**src/rtl/chess_display_pkg.sv**
```systemverilog
// Shared types and active-high seven-segment patterns for the clock display.
// Segment bit order is {g,f,e,d,c,b,a}; the dp bit is added by the driver.
package chess_display_pkg;

    typedef logic [1:0] digit_idx_t;
    typedef logic [3:0] bcd_t;

    localparam logic [6:0] SEG_BLANK = 7'h00;
    localparam logic [6:0] SEG_DASH  = 7'h40;

    localparam logic [6:0] SEG_DIGIT [0:9] = '{
        7'h3F, 7'h06, 7'h5B, 7'h4F, 7'h66,
        7'h6D, 7'h7D, 7'h07, 7'h7F, 7'h6F
    };

endpackage

```
**src/rtl/clock_display_driver_seg7_decode.sv**
```systemverilog
// Combinational BCD to active-high seven-segment decoder.
// The dash flag overrides the digit; codes above 9 decode to blank.
module seg7_decode
    import chess_display_pkg::*;
(
    input  bcd_t       bcd,
    input  logic       dash,
    output logic [6:0] pattern
);

    always_comb begin
        pattern = SEG_BLANK;
        if (dash) begin
            pattern = SEG_DASH;
        end else if (bcd <= 4'd9) begin
            pattern = SEG_DIGIT[bcd];
        end
    end

endmodule

```
**src/rtl/clock_display_driver.sv**
```systemverilog
// Four-digit multiplexed M:SS display driver with timeout blink.
// Define LOW_TIME_WARN_EN to blink the rightmost dp while under ten seconds remain.
module clock_display_driver
    import chess_display_pkg::*;
#(
    parameter int REFRESH_DIV    = 100000,
    parameter int BLINK_DIV      = 50000000,
    parameter bit SEG_ACTIVE_LOW = 1'b1
) (
    input  logic       clk,
    input  logic       reset,
    input  logic       enable,
    input  logic [1:0] minute,
    input  logic [5:0] second,
    input  logic       to,
    output logic [7:0] hex_seg,
    output logic [3:0] hex_grid
);

    localparam int RW = $clog2(REFRESH_DIV);
    localparam int BW = $clog2(BLINK_DIV);
    localparam logic [7:0] SEG_OFF  = SEG_ACTIVE_LOW ? 8'hFF : 8'h00;
    localparam logic [3:0] GRID_OFF = SEG_ACTIVE_LOW ? 4'hF : 4'h0;

    logic [RW-1:0] refresh_cnt_reg;
    digit_idx_t    idx_reg;
    logic [BW-1:0] blink_cnt_reg;
    logic          blink_phase_reg;
    logic [1:0]    snap_min_reg;
    logic [5:0]    snap_sec_reg;
    logic          snap_to_reg;
    logic [7:0]    hex_seg_reg;
    logic [3:0]    hex_grid_reg;

    logic          refresh_wrap;
    logic          frame_wrap;
    logic          low_time_cur;
    logic          low_time_next;
    logic          run_cur;
    logic          run_next;
    logic          to_fall;
    logic          sec_dash;
    bcd_t          sec_tens;
    bcd_t          sec_ones;
    bcd_t          digit_bcd [4];
    logic [3:0]    digit_dash;
    logic [6:0]    pattern [4];
    logic [3:0]    dp_vec;
    logic [3:0]    grid_onehot;
    logic [7:0]    seg_next;
    logic [3:0]    grid_next;

    assign refresh_wrap = (refresh_cnt_reg == RW'(REFRESH_DIV - 1));
    assign frame_wrap   = refresh_wrap && (idx_reg == 2'd3);

`ifdef LOW_TIME_WARN_EN
    assign low_time_cur  = !snap_to_reg && (snap_min_reg == 2'd0) && (snap_sec_reg < 6'd10);
    assign low_time_next = frame_wrap ? (!to && (minute == 2'd0) && (second < 6'd10))
                                      : low_time_cur;
`else
    assign low_time_cur  = 1'b0;
    assign low_time_next = 1'b0;
`endif

    // run_next looks at the snapshot as it will be after this edge, so a
    // capture that ends the blink condition clears the counter immediately.
    assign run_cur  = snap_to_reg || low_time_cur;
    assign run_next = (frame_wrap ? to : snap_to_reg) || low_time_next;
    assign to_fall  = frame_wrap && snap_to_reg && !to;

    always_ff @(posedge clk or negedge reset) begin
        if (!reset) begin
            refresh_cnt_reg <= '0;
            idx_reg         <= '0;
        end else if (refresh_wrap) begin
            refresh_cnt_reg <= '0;
            idx_reg         <= idx_reg + 2'd1;
        end else begin
            refresh_cnt_reg <= refresh_cnt_reg + RW'(1);
        end
    end

    always_ff @(posedge clk or negedge reset) begin
        if (!reset) begin
            snap_min_reg <= '0;
            snap_sec_reg <= '0;
            snap_to_reg  <= 1'b0;
        end else if (frame_wrap) begin
            snap_min_reg <= minute;
            snap_sec_reg <= second;
            snap_to_reg  <= to;
        end
    end

    always_ff @(posedge clk or negedge reset) begin
        if (!reset) begin
            blink_cnt_reg   <= '0;
            blink_phase_reg <= 1'b0;
        end else if (!enable || !run_next || to_fall) begin
            blink_cnt_reg   <= '0;
            blink_phase_reg <= 1'b0;
        end else if (run_cur) begin
            if (blink_cnt_reg == BW'(BLINK_DIV - 1)) begin
                blink_cnt_reg   <= '0;
                blink_phase_reg <= ~blink_phase_reg;
            end else begin
                blink_cnt_reg <= blink_cnt_reg + BW'(1);
            end
        end
    end

    assign sec_dash  = (snap_sec_reg > 6'd59);
    assign sec_tens  = 4'(snap_sec_reg / 6'd10);
    assign sec_ones  = 4'(snap_sec_reg % 6'd10);

    assign digit_bcd[0] = sec_ones;
    assign digit_bcd[1] = sec_tens;
    assign digit_bcd[2] = {2'b00, snap_min_reg};
    assign digit_bcd[3] = 4'hF;
    assign digit_dash   = {1'b0, 1'b0, sec_dash, sec_dash};
    assign dp_vec       = {1'b0, 1'b1, 1'b0, low_time_cur && blink_phase_reg};

    generate
        for (genvar gi = 0; gi < 4; gi++) begin : g_digit
            seg7_decode u_dec (
                .bcd     (digit_bcd[gi]),
                .dash    (digit_dash[gi]),
                .pattern (pattern[gi])
            );
            assign grid_onehot[gi] = (idx_reg == digit_idx_t'(gi));
        end
    endgenerate

    always_comb begin
        seg_next  = {dp_vec[idx_reg], pattern[idx_reg]};
        grid_next = grid_onehot;
        if (!enable || (snap_to_reg && blink_phase_reg)) begin
            seg_next  = '0;
            grid_next = '0;
        end
    end

    // Polarity is applied only here; everything upstream is active-high.
    always_ff @(posedge clk or negedge reset) begin
        if (!reset) begin
            hex_seg_reg  <= SEG_OFF;
            hex_grid_reg <= GRID_OFF;
        end else begin
            hex_seg_reg  <= SEG_ACTIVE_LOW ? ~seg_next : seg_next;
            hex_grid_reg <= SEG_ACTIVE_LOW ? ~grid_next : grid_next;
        end
    end

    assign hex_seg  = hex_seg_reg;
    assign hex_grid = hex_grid_reg;

endmodule

```
**config.mk**
```make
export PLATFORM = asap7
export DESIGN_NAME = clock_display_driver
export DESIGN_NICKNAME = d
export VERILOG_FILES = /design/src/rtl/chess_display_pkg.sv /design/src/rtl/clock_display_driver_seg7_decode.sv /design/src/rtl/clock_display_driver.sv
export SDC_FILE = /design/constraint.sdc
export NUM_CORES = 1
export LEC_CHECK = 0
export ABC_AREA = 1
export BUFFER_PORTS_ARGS = -buffer_cell BUFx2_ASAP7_75t_R
export CAP_MARGIN = 5
export CELL_PAD_IN_SITES_DETAIL_PLACEMENT = 0
export CELL_PAD_IN_SITES_GLOBAL_PLACEMENT = 1
export CORE_MARGIN = 1
export CORE_UTILIZATION = 51
export CORNER = BC
export CTS_CLUSTER_DIAMETER = 5
export DETAILED_ROUTE_END_ITERATION = 16
export PLACE_DENSITY_LB_ADDON = 0.1
export SYNTH_ARGS = -nofsm -noshare
export SYNTH_HDL_FRONTEND = slang
export SYNTH_HIERARCHICAL = 1
export SYNTH_MINIMUM_KEEP_SIZE = 0
export SYNTH_SLANG_ARGS = --single-unit
```
**constraint.sdc**
```tcl
# times in ps, capacitances in fF
create_clock -name clk -period 320 [get_ports clk]
set_input_delay 16 -clock clk [delete_from_list [all_inputs] [get_ports clk]]
set_output_delay 16 -clock clk [all_outputs]
set_load 1 [all_outputs]
```
==> results by group, run 1 <==
Yosys
  • Xor/xnor share of the synthesized area: 7.33%
  • Flop and latch count out of synthesis: 66
  • Syn_area_per_cell: 0.135 sq um
  • Adder-Cell Fraction of Synth Area: 0%
  • Register area share after synthesis: 34.7%
  • Top_reg_cell synth: DFFASRHQNx1
  • Yosys Warn Count: 36
  • Yosys cell types: 30
  • Post-Syn Area: 72.2 sq um
  • Post-Syn Instances: 534
  • Main combinational cell family by area after synthesis: simple AND/OR/NAND/NOR gates
  • Asr flop ratio synth: 100%
  • Post-synthesis simple-gate area fraction: 32.3%
  • Compound-Gate Fraction of Synth Area: 17.6%

Floorplanning
  • Die W: 13.9 microns
  • Num ports: 24
  • Die height: 13.9 microns
  • Placement Rows: 43
  • Die Area: 193 sq um
  • Core area: 137 sq um
  • Initial Utilization: 52.6%

Clocking
  • CTS sink cnt: 66
  • Clk buf depth: 2
  • CTS tree: built
  • Num CTS Buffers: 9
  • Root Buffer: BUFx4
  • Worst-Skew Late Latency: 47 ps
  • Post-CTS resize count: 0
  • H-tree depth: 3
  • Clk slew on worst S/H paths: 16 ps

Run status
  • Status: finished, final reports clean

STA
  • Min Tclk post-route: 301 ps
  • # setup viols final: 0
  • RSZ-0062 raised after global routing: no
  • Max frequency: 3320 MHz
  • Fin. max-slew vios: 0
  • Slew @ Worst Pin: 199 ps
  • Fin. Hold Viols: 0
  • Max-slew headroom: 37.7%
  • Setup TNS: 0 ps
  • Fin crit share: 94.0%
  • Clock Skew: 3.51 ps

Route
  • Vias/cell: 6.08
  • Antenna-violating nets left: 0
  • DR DRC count: 0
  • M2 wire length: 474 microns
  • Via Count: 4582
  • Routed len/inst: 1.52 microns
  • Drt initial violations: 40
  • DRT Pass-1 Iters: 2
  • M3 WL: 589 microns
  • DRT Wirelength: 1.15 mm
  • M4 WL: 62 microns

Critical path
  • CP Max Fanout: 6
  • Buf+Inv Stages, Crit Path: 1
  • Arrival time worst endpoint: 333 ps
  • Slowest Stage Delay on Critical Path: 51 ps
  • CP Cell Sequence: INVx1 > NOR2x1 > NOR2x1 > AO21x1 > XOR2x2 > NAND2x1 > AOI21x1 > NOR2x1 > OAI21x1 > OAI21x1 > NAND2x2 > AOI21x1 > AO22x1 > OAI21x1
  • Reg2Reg Depth: 14
  • Slowest CP cell: DFFASRHQNx1
  • FF-to-FF End: hex_seg[1]$_DFF_PN1_
  • Reg-to-reg critical path startpoint: snap_sec_reg[3]$_DFFE_PN0P_
  • Flop-to-flop setup slack: 19 ps
  • Worst Path Required: 352 ps
  • Critical path class: reg2reg
  • Critical Path Sink Type: flip-flop
  • Crit path max-delay family: compound AO/OA/AOI/OAI gates
  • Startpoint Class: flip-flop

Placed design
  • GPL Wtd Cong: 0.552
  • PortBufs: 23
  • Placed Area: 78.7 sq um
  • Placed insts: 720
  • Hpwl dp: 892 microns

Global route
  • First-pass GRT wire length: 1.96 mm
  • Grt ovf: 0
  • Vias in the first global route: 4303
  • Gr usage total: 7.74%
  • Largest net degree at the start of global routing: 55

Finish
  • Reg area: 25.0 sq um
  • Final instance area: 81.7 sq um
  • Share of layout cells above drive strength 1: 24.4%
  • ANT cells: 0
  • Finished Layout Cells: 753
  • Layout Utilization: 59.5%
  • Nets: 674
  • Footprint of the multi-input gates: 41.3 sq um
  • Layout overhead on the synthesized area: 13.2%
  • Number of fillers in the final layout: 759
  • Largest register FFs: 26

Power and ir drop
  • Power share of the combinational group: 11.5%
  • Power Dens Cells: 5900 mW/mm^2
  • Internal power: 330 uW
  • Leakage: 0.0427 uW
  • Pwr Total: 482 uW
  • Switching share of power: 31.6%
  • Clock power frac: 48.2%
  • Flop pwr share: 40.3%
  • Worst vdd ir: 2.08 mV
  • Switch Pwr: 152 uW

Min path
  • Min-Delay Path Depth: 4
  • Hold Startpoint: to
  • Min-Delay Endpoint: snap_to_reg$_DFF_PN0_
  • Worst min path class: in2reg

Run
  • Maximum capacitance violations: 0
[synthesized netlist by cell type, drive strengths merged, types with 3 or more instances]
cell,n,area (sq um)
INV,81,3.59
NOR2,73,6.97
DFFASRHQN,66,25.0
NAND2,66,6.82
OAI21,46,5.37
XOR2,29,4.65
AOI21,28,3.27
AND3,20,1.75
BUF,19,2.16
NAND3,19,3.44
AND2,18,1.57
AO21,15,1.31
AO22,14,1.84
AND4,7,0.714
OA21,7,0.714
OR2,6,0.525
OR4,5,0.510
NOR3,4,0.642
XNOR2,4,0.642
OR5,3,0.350
[area by class of cell]
cell class / count / area share (%)
Multi-Input combinational cell: 366 / 50.6
Sequential cell: 66 / 30.6
Tie cell: 90 / 4.82
Timing Repair Buffer: 48 / 4.43
Inverter: 81 / 4.39
Tap cell: 86 / 3.07
Clock buffer: 15 / 1.98
Clock inverter: 1 / 0.107
[metal layers]
| metal | up-vias | share of wire [%] | global-route usage [%] |
|---|---|---|---|
| M7 | - | 0 | 0 |
| M6 | 0 | 0 | 0 |
| M5 | 0 | 1.7 | 2.01 |
| M4 | 21 | 5.4 | 1.89 |
| M3 | 129 | 51 | 15.7 |
| M2 | 2561 | 41 | 18.2 |
| M1 | 1871 | - | - |
[placed cells by master (no fill, tap or decap), types with 4 or more instances in the layout]
cell type / n
BUFx3: 8
NOR2x1: 63
XOR2x2: 29
NAND3x1: 16
AO21x1: 15
INVx1: 78
TIEHIx1: 79
AND4x1: 7
AO22x1: 14
TIELOx1: 11
AND2x2: 18
OR4x1: 5
AND3x1: 20
AOI21x1: 28
OA21x2: 7
NOR3x1: 4
BUFx2: 44
NAND2x1: 48
OR2x2: 6
OAI21x1: 46
XNOR2x2: 4
NOR2x2: 10
BUFx4: 9
DFFASRHQNx1: 66
NAND2x2: 18
[power groups by stage]
stage,registers [uW],clock network [uW],logic (uW)
2_1_floorplan,199,0,38.9
3_3_place_gp,200,0,50.0
3_5_place_dp,200,0,50.1
4_1_cts,194,235,54.6
5_1_grt,194,245,59.1
6_report,194,233,55.3
[cell families (layout without fill, tap and decap cells)]
kind of cell / Yosys count / count (layout)
DFF: 66 / 66
other: 2 / 90
xor gates and xnor gates: 33 / 33
and+or+nand+nor: 221 / 221
AOI/OAI and AO/OA: 112 / 112
buffers and inverters: 100 / 145
[worst reg2reg max path: cells and delay by family (launching register included)]
| kind | cells | stage delay [ps] |
|---|---|---|
| compound gates | 7 | 121 |
| simple gates | 5 | 68 |
| flops | 1 | 51 |
| xor+xnor | 1 | 29 |
| buf+inv | 1 | 18 |
[metrics by stage]
step | hold slack (ps) | worst slack (ps)
floorplan | -9.79 | 24.3
global placement | 30.8 | 30.7
detailed placement | 30.8 | 23.6
CTS | 2.69 | 20.2
global route | 2.36 | 7.50
finish | 4.29 | 19.2
[how the worst max path moves through the flow]
stage	to	depth (start not counted)	startpoint
floorplan	hex_seg[1]$_DFF_PN1_	13	snap_sec_reg[3]$_DFFE_PN0P_
global placement	hex_seg[1]$_DFF_PN1_	14	snap_sec_reg[3]$_DFFE_PN0P_
detailed placement	hex_seg[1]$_DFF_PN1_	14	snap_sec_reg[3]$_DFFE_PN0P_
CTS	hex_seg[1]$_DFF_PN1_	14	snap_sec_reg[3]$_DFFE_PN0P_
global route	hex_seg[2]$_DFF_PN1_	14	snap_sec_reg[3]$_DFFE_PN0P_
finish	hex_seg[1]$_DFF_PN1_	14	snap_sec_reg[3]$_DFFE_PN0P_
[timing repair]
item                       4_1_cts  5_1_grt
setup endpoints to repair        0        0
setup buffers                    0        0
hold endpoints to repair         9        0
hold buffers                    17        0
(Power assumes the default switching activity.)
==> run 2: changes to the inputs <==
Settings changed: HOLD_SLACK_MARGIN from default to 5.0, MAX_ROUTING_LAYER from default to M5.
==> run 2 against run 1 <==
Clock-buffer cell count down 1. First-iteration DRC count up 23%. Critical path depth is the same. Critical endpoint is now hex_seg[3]$_DFF_PN1_. Largest cell class unchanged. Highest routed layer unchanged.
==> results by group, run 2 (same netlist as run 1, synthesis figures left out) <==
Critical path
  • Arrival time worst endpoint: 333 ps (about the same)
  • CP Cell Sequence: INVx1 > NOR2x1 > NOR2x1 > AO21x1 > XOR2x2 > NAND2x1 > AOI21x1 > NOR2x1 > OAI21x1 > OAI21x1 > NAND2x2 > AOI21x1 > AO22x1 > OAI21x1 (unchanged)
  • CP Max Fanout: 6 (unchanged)
  • Flop-to-flop setup slack: 20 ps (was 19 ps)
  • Critical Path Sink Type: flip-flop (unchanged)
  • Slowest CP cell: DFFASRHQNx1 (unchanged)
  • Startpoint Class: flip-flop (unchanged)
  • Worst Path Required: 353 ps (was 352 ps)
  • Slowest Stage Delay on Critical Path: 51 ps (about the same)
  • FF-to-FF End: hex_seg[3]$_DFF_PN1_ (was hex_seg[1]$_DFF_PN1_)
  • Critical path capture point: hex_seg[3]$_DFF_PN1_ (was hex_seg[1]$_DFF_PN1_)
  • Reg-to-reg critical path startpoint: snap_sec_reg[3]$_DFFE_PN0P_ (unchanged)
  • Critical path class: reg2reg (unchanged)
  • Reg2Reg Depth: 14 (unchanged)
  • Worst Setup SP: snap_sec_reg[3]$_DFFE_PN0P_ (unchanged)

Clocking
  • Clk slew on worst S/H paths: 16 ps (about the same)
  • Root Buffer: BUFx4 (unchanged)
  • Worst-Skew Late Latency: 47 ps (about the same)
  • Clk buf depth: 2 (unchanged)
  • H-tree depth: 3 (unchanged)
  • CTS sink cnt: 66 (unchanged)
  • Post-CTS setup buffer count: 0 (unchanged)
  • CTS tree: built (unchanged)
  • Num CTS Buffers: 9 (unchanged)

STA
  • Slew @ Worst Pin: 206 ps (was 199 ps)
  • Max-slew headroom: 35.6% (was 37.7%)
  • Clock Skew: 2.80 ps (was 3.51 ps)
  • Fin. Hold Viols: 0 (unchanged)
  • Setup TNS: 0 ps (unchanged)
  • # setup viols final: 0 (unchanged)
  • RSZ-0062 raised after global routing: no (unchanged)
  • Min Tclk post-route: 300 ps (was 301 ps)
  • Max frequency: 3330 MHz (was 3320 MHz)
  • Fin. max-slew vios: 0 (unchanged)
  • Fin crit share: 93.8% (was 94.0%)

Global route
  • Largest net degree at the start of global routing: 55 (unchanged)
  • First-pass GRT wire length: 1.98 mm (was 1.96 mm)
  • Gr usage total: 10.3% (was 7.74%)
  • Vias in the first global route: 4357 (was 4303)
  • Grt ovf: 0 (unchanged)

Finish
  • Largest register FFs: 26 (unchanged)
  • Most frequent cells in the layout: 79 x TIEHIx1, 78 x INVx1, 66 x DFFASRHQNx1 (unchanged)
  • Layout overhead on the synthesized area: 14.2% (was 13.2%)
  • ANT cells: 0 (unchanged)
  • Footprint of the multi-input gates: 41.3 sq um (unchanged)
  • Reg area: 25.0 sq um (unchanged)
  • Number of fillers in the final layout: 735 (was 759)
  • Share of layout cells above drive strength 1: 25.4% (was 24.4%)
  • Final instance area: 82.4 sq um (was 81.7 sq um)
  • Nets: 684 (was 674)
  • Most common cell after layout, fill and taps aside: TIEHIx1 (unchanged)

Power and ir drop
  • Worst vdd ir: 2.21 mV (was 2.08 mV)
  • Leakage: 0.0434 uW (was 0.0427 uW)
  • Power Dens Cells: 5930 mW/mm^2 (was 5900 mW/mm^2)

Placed design
  • Hpwl dp: 893 microns (was 892 microns)
  • GPL Wtd Cong: 0.596 (was 0.552)
  • PortBufs: 23 (unchanged)
  • Placed Area: 78.7 sq um (unchanged)

Floorplanning
  • Die W: 13.9 microns (unchanged)
  • Die height: 13.9 microns (unchanged)
  • Core area: 137 sq um (unchanged)
  • Num ports: 24 (unchanged)
  • Die Area: 193 sq um (unchanged)
  • Initial Utilization: 52.6% (unchanged)
  • Placement Rows: 43 (unchanged)

Route
  • Antenna-violating nets left: 0 (unchanged)
  • DR DRC count: 0 (unchanged)
  • Via Count: 4583 (was 4582)
  • Drt initial violations: 49 (was 40)
  • DRT Wirelength: 1.16 mm (was 1.15 mm)
  • Routed len/inst: 1.52 microns (about the same)
  • DRT Pass-1 Iters: 4 (was 2)
  • Vias/cell: 6.01 (was 6.08)

Run status
  • Status: finished, final reports clean (unchanged)

Run
  • Maximum capacitance violations: 0 (unchanged)

Min path
  • Worst min path class: in2async (was in2reg)
## run 2: timing repair
item,in CTS,in global routing
resized for setup,0,0
setup endpoints to repair,0,0
endpoints found under the hold margin,11,0
hold buffers,27,0
## run 2: worst max-delay path: cells and delay by family (launching register included)
family | cells | cell delay, ps
AND/OR/NAND/NOR | 5 | 67
buffers and inverters | 1 | 17
AO/OA/AOI/OAI | 7 | 120
XOR/XNOR | 1 | 29
flip-flops | 1 | 51
## run 2: metrics by stage
step / hold slack (ps) / instances / util [%] / setup slack [ps] / total power [uW]
final: 7.03 / 762 / 60.1 / 20.0 / 489
after global routing: 7.32 / 762 / 60.1 / 6.46 / 507
after detailed placement: 31.0 / 720 / 57.4 / 24.4 / 250
after CTS: 9.31 / 762 / 60.1 / 20.6 / 491
after floorplan: -9.79 / 622 / - / 24.3 / 238
after global placement: 30.8 / 720 / 57.4 / 30.6 / 250
## run 2: per-layer routing
layer	vias to the layer above	global-route usage (%)	part of all wire, %	routed length [microns]
M7	-	-	0	0
M6	0	-	0	0
M5	0	2.46	2.2	25
M4	24	2.03	4.8	55
M3	131	15.6	51	584
M2	2538	18.3	42	490
M1	1890	-	-	-
## run 2: layout make-up
cell class,count,area share [%]
tap,86,3.04
multi-input combinational,366,50.1
sequential,66,30.3
clock inverter,1,0.106
clock buffer,14,2.00
tie,90,4.77
timing repair buffer,58,5.27
inverter,81,4.35
## run 2: worst min path at each step
stage	endpoint	slack [ps]	cells after the start
2_1_floorplan	hex_grid[0]$_DFF_PN1_	-10	0
3_3_place_gp	snap_sec_reg[0]$_DFFE_PN0P_	31	2
3_5_place_dp	snap_sec_reg[5]$_DFFE_PN0P_	31	2
4_1_cts	blink_cnt_reg[4]$_DFFE_PN0P_	9	1
5_1_grt	blink_cnt_reg[4]$_DFFE_PN0P_	7	1
6_report	blink_cnt_reg[4]$_DFFE_PN0P_	7	1
## run 2: report_power, final
part / switching, uW / leakage [uW] / internal [uW] / total, uW
registers: 2.05 / 0.00698 / 192 / 194
clock network: 113 / 0.00137 / 126 / 238
logic: 37.5 / 0.0350 / 18.4 / 56.0
==> run 3: changes to the inputs <==
Settings changed: CTS_BUF_LIST from default to BUFx4_ASAP7_75t_R BUFx8_ASAP7_75t_R BUFx16f_ASAP7_75t_R, SLEW_MARGIN from default to 10.
==> run 3 against run 2 <==
Worst setup slack gained 0.18 ps. Combinational power is essentially flat. Via count shrank 0.59%. Final cell count is the same. Clock-buffer cell count shrank 1. Register-to-register slack is essentially flat. Worst hold slack gained 0.24 ps. Clock power shrank 6%. Highest routed layer unchanged.
==> results by group, run 3 (same netlist as run 1, synthesis figures left out) <==
Run status
  • Status: finished, final reports clean (unchanged)

STA
  • RSZ-0062 raised after global routing: no (unchanged)
  • Final WS setup: 20.1 ps (was 20.0 ps)
  • Max frequency: 3330 MHz (about the same)
  • Slew @ Worst Pin: 207 ps (was 206 ps)
  • Fin crit share: 93.7% (was 93.8%)
  • Max-slew headroom: 35.5% (was 35.6%)
  • Fin. Hold Viols: 0 (unchanged)
  • # setup viols final: 0 (unchanged)
  • Fin. max-slew vios: 0 (unchanged)
  • Min Tclk post-route: 300 ps (about the same)
  • Setup TNS: 0 ps (unchanged)
  • Clock Skew: 2.93 ps (was 2.80 ps)

Clocking
  • Root Buffer: BUFx4 (unchanged)
  • H-tree depth: 3 (unchanged)
  • CTS Hold Buffers Added: 27 (unchanged)
  • CTS tree: built (unchanged)
  • Post-CTS resize count: 0 (unchanged)
  • Num CTS Buffers: 9 (unchanged)
  • Post-CTS setup buffer count: 0 (unchanged)
  • Clk slew on worst S/H paths: 16 ps (about the same)
  • CTS sink cnt: 66 (unchanged)
  • Worst-Skew Late Latency: 47 ps (about the same)
  • Clk buf depth: 2 (unchanged)

Route
  • DRT Pass-1 Iters: 4 (unchanged)
  • DR DRC count: 0 (unchanged)
  • M3 WL: 578 microns (was 584 microns)
  • Vias/cell: 5.98 (was 6.01)
  • M2 wire length: 494 microns (was 490 microns)
  • Drt initial violations: 50 (was 49)
  • Routed len/inst: 1.51 microns (was 1.52 microns)
  • M4 WL: 53 microns (was 55 microns)
  • Top layer in use: M5 (unchanged)
  • Antenna-violating nets left: 0 (unchanged)
  • Via Count: 4556 (was 4583)
  • DRT Wirelength: 1.15 mm (was 1.16 mm)

Finish
  • Nets: 684 (unchanged)
  • ANT cells: 0 (unchanged)
  • Most frequent cells in the layout: 79 x TIEHIx1, 78 x INVx1, 66 x DFFASRHQNx1 (unchanged)
  • Reg area: 25.0 sq um (unchanged)
  • Share of layout cells above drive strength 1: 25.4% (unchanged)
  • Largest register FFs: 26 (unchanged)
  • Layout overhead on the synthesized area: 14.1% (was 14.2%)
  • Most common cell after layout, fill and taps aside: TIEHIx1 (unchanged)
  • Finished Layout Cells: 762 (unchanged)
  • Number of fillers in the final layout: 738 (was 735)
  • Footprint of the multi-input gates: 41.3 sq um (unchanged)

Placed design
  • Worst slack, placed: 24.4 ps (unchanged)
  • Placed insts: 720 (unchanged)
  • GPL Wtd Cong: 0.596 (unchanged)
  • PortBufs: 23 (unchanged)
  • Hpwl dp: 893 microns (unchanged)

Critical path
  • Reg2Reg Depth: 14 (unchanged)
  • Critical path class: reg2reg (unchanged)
  • Critical Path Sink Type: flip-flop (unchanged)
  • CP Max Fanout: 6 (unchanged)
  • Arrival time worst endpoint: 332 ps (was 333 ps)
  • Worst Path Required: 352 ps (was 353 ps)
  • Reg-to-reg critical path startpoint: snap_sec_reg[3]$_DFFE_PN0P_ (unchanged)
  • FF-to-FF End: hex_seg[2]$_DFF_PN1_ (was hex_seg[3]$_DFF_PN1_)
  • Startpoint Class: flip-flop (unchanged)
  • Worst Setup SP: snap_sec_reg[3]$_DFFE_PN0P_ (unchanged)
  • Flop-to-flop setup slack: 20 ps (about the same)

Floorplanning
  • Die height: 13.9 microns (unchanged)
  • Placement Rows: 43 (unchanged)
  • Num ports: 24 (unchanged)
  • Core area: 137 sq um (unchanged)
  • Initial Utilization: 52.6% (unchanged)
  • Die W: 13.9 microns (unchanged)
  • Die Area: 193 sq um (unchanged)

Global route
  • Grt ovf: 0 (unchanged)
  • First-pass GRT wire length: 1.98 mm (about the same)
  • Vias in the first global route: 4357 (unchanged)
  • Gr usage total: 10.2% (was 10.3%)
  • Largest net degree at the start of global routing: 55 (unchanged)

Power and ir drop
  • Leakage: 0.0433 uW (was 0.0434 uW)
  • Worst vdd ir: 2.27 mV (was 2.21 mV)
  • Power Dens Cells: 5760 mW/mm^2 (was 5930 mW/mm^2)

Min path
  • Worst min path class: in2async (unchanged)

Run
  • Maximum capacitance violations: 0 (unchanged)
==> run 3: cell types whose count changed in the layout (fill, tap and decap cells not counted) <==
| cell | delta |
|---|---|
| BUFx12 | -1 |
| BUFx2 | -2 |
| BUFx4 | +2 |
| INVx2 | +1 |
==> run 3: cell type report <==
cell class / count / share of cell area, %
clock buffer: 13 / 1.79
clock inverter: 2 / 0.177
inverter: 81 / 4.36
multi-input combinational: 366 / 50.2
sequential: 66 / 30.4
tap: 86 / 3.05
tie: 90 / 4.78
timing repair buffer: 58 / 5.28
==> run 3: report_power, final <==
part | internal, uW | switching (uW) | total [uW]
clock | 112 | 112 | 224
sequential | 192 | 2.06 | 194
combinational | 18.4 | 37.5 | 55.9
total | 323 | 151 | 475
==> run 3: critical path, cell delays in order (launching register included) <==
cell and delay [ps]:
DFFASRHQNx1 51, INVx1 17, NOR2x1 14, NOR2x1 10
AO21x1 21, XOR2x2 29, NAND2x1 11, AOI21x1 16
NOR2x1 11, OAI21x1 25, OAI21x1 19, NAND2x2 21
AOI21x1 8, AO22x1 21, OAI21x1 9
==> run 3: layer usage <==
layer / vias to the layer above / global-route usage, %
M1: 1890 / -
M2: 2524 / 18.3
M3: 116 / 15.6
M4: 26 / 2.03
M5: 0 / 2.27
M6: 0 / -
M7: - / -
==> run 3: stage by stage <==
step | power, uW | hold WS (ps) | cell area (sq um) | utilization (%)
5_1_grt | 493 | 7.63 | 82.3 | 60.0
3_5_place_dp | 250 | 31.0 | 78.7 | 57.4
6_report | 475 | 7.26 | 82.3 | 60.0
3_3_place_gp | 250 | 30.8 | 78.7 | 57.4
2_1_floorplan | 238 | -9.79 | 76.0 | -
4_1_cts | 478 | 9.67 | 82.3 | 60.0
==> run 3: worst max path at each step <==
stage	to	depth (start not counted)
4_1_cts	hex_seg[2]$_DFF_PN1_	14
3_5_place_dp	hex_seg[3]$_DFF_PN1_	14
5_1_grt	hex_seg[0]$_DFF_PN1_	14
3_3_place_gp	hex_seg[3]$_DFF_PN1_	14
2_1_floorplan	hex_seg[1]$_DFF_PN1_	13
6_report	hex_seg[2]$_DFF_PN1_	14
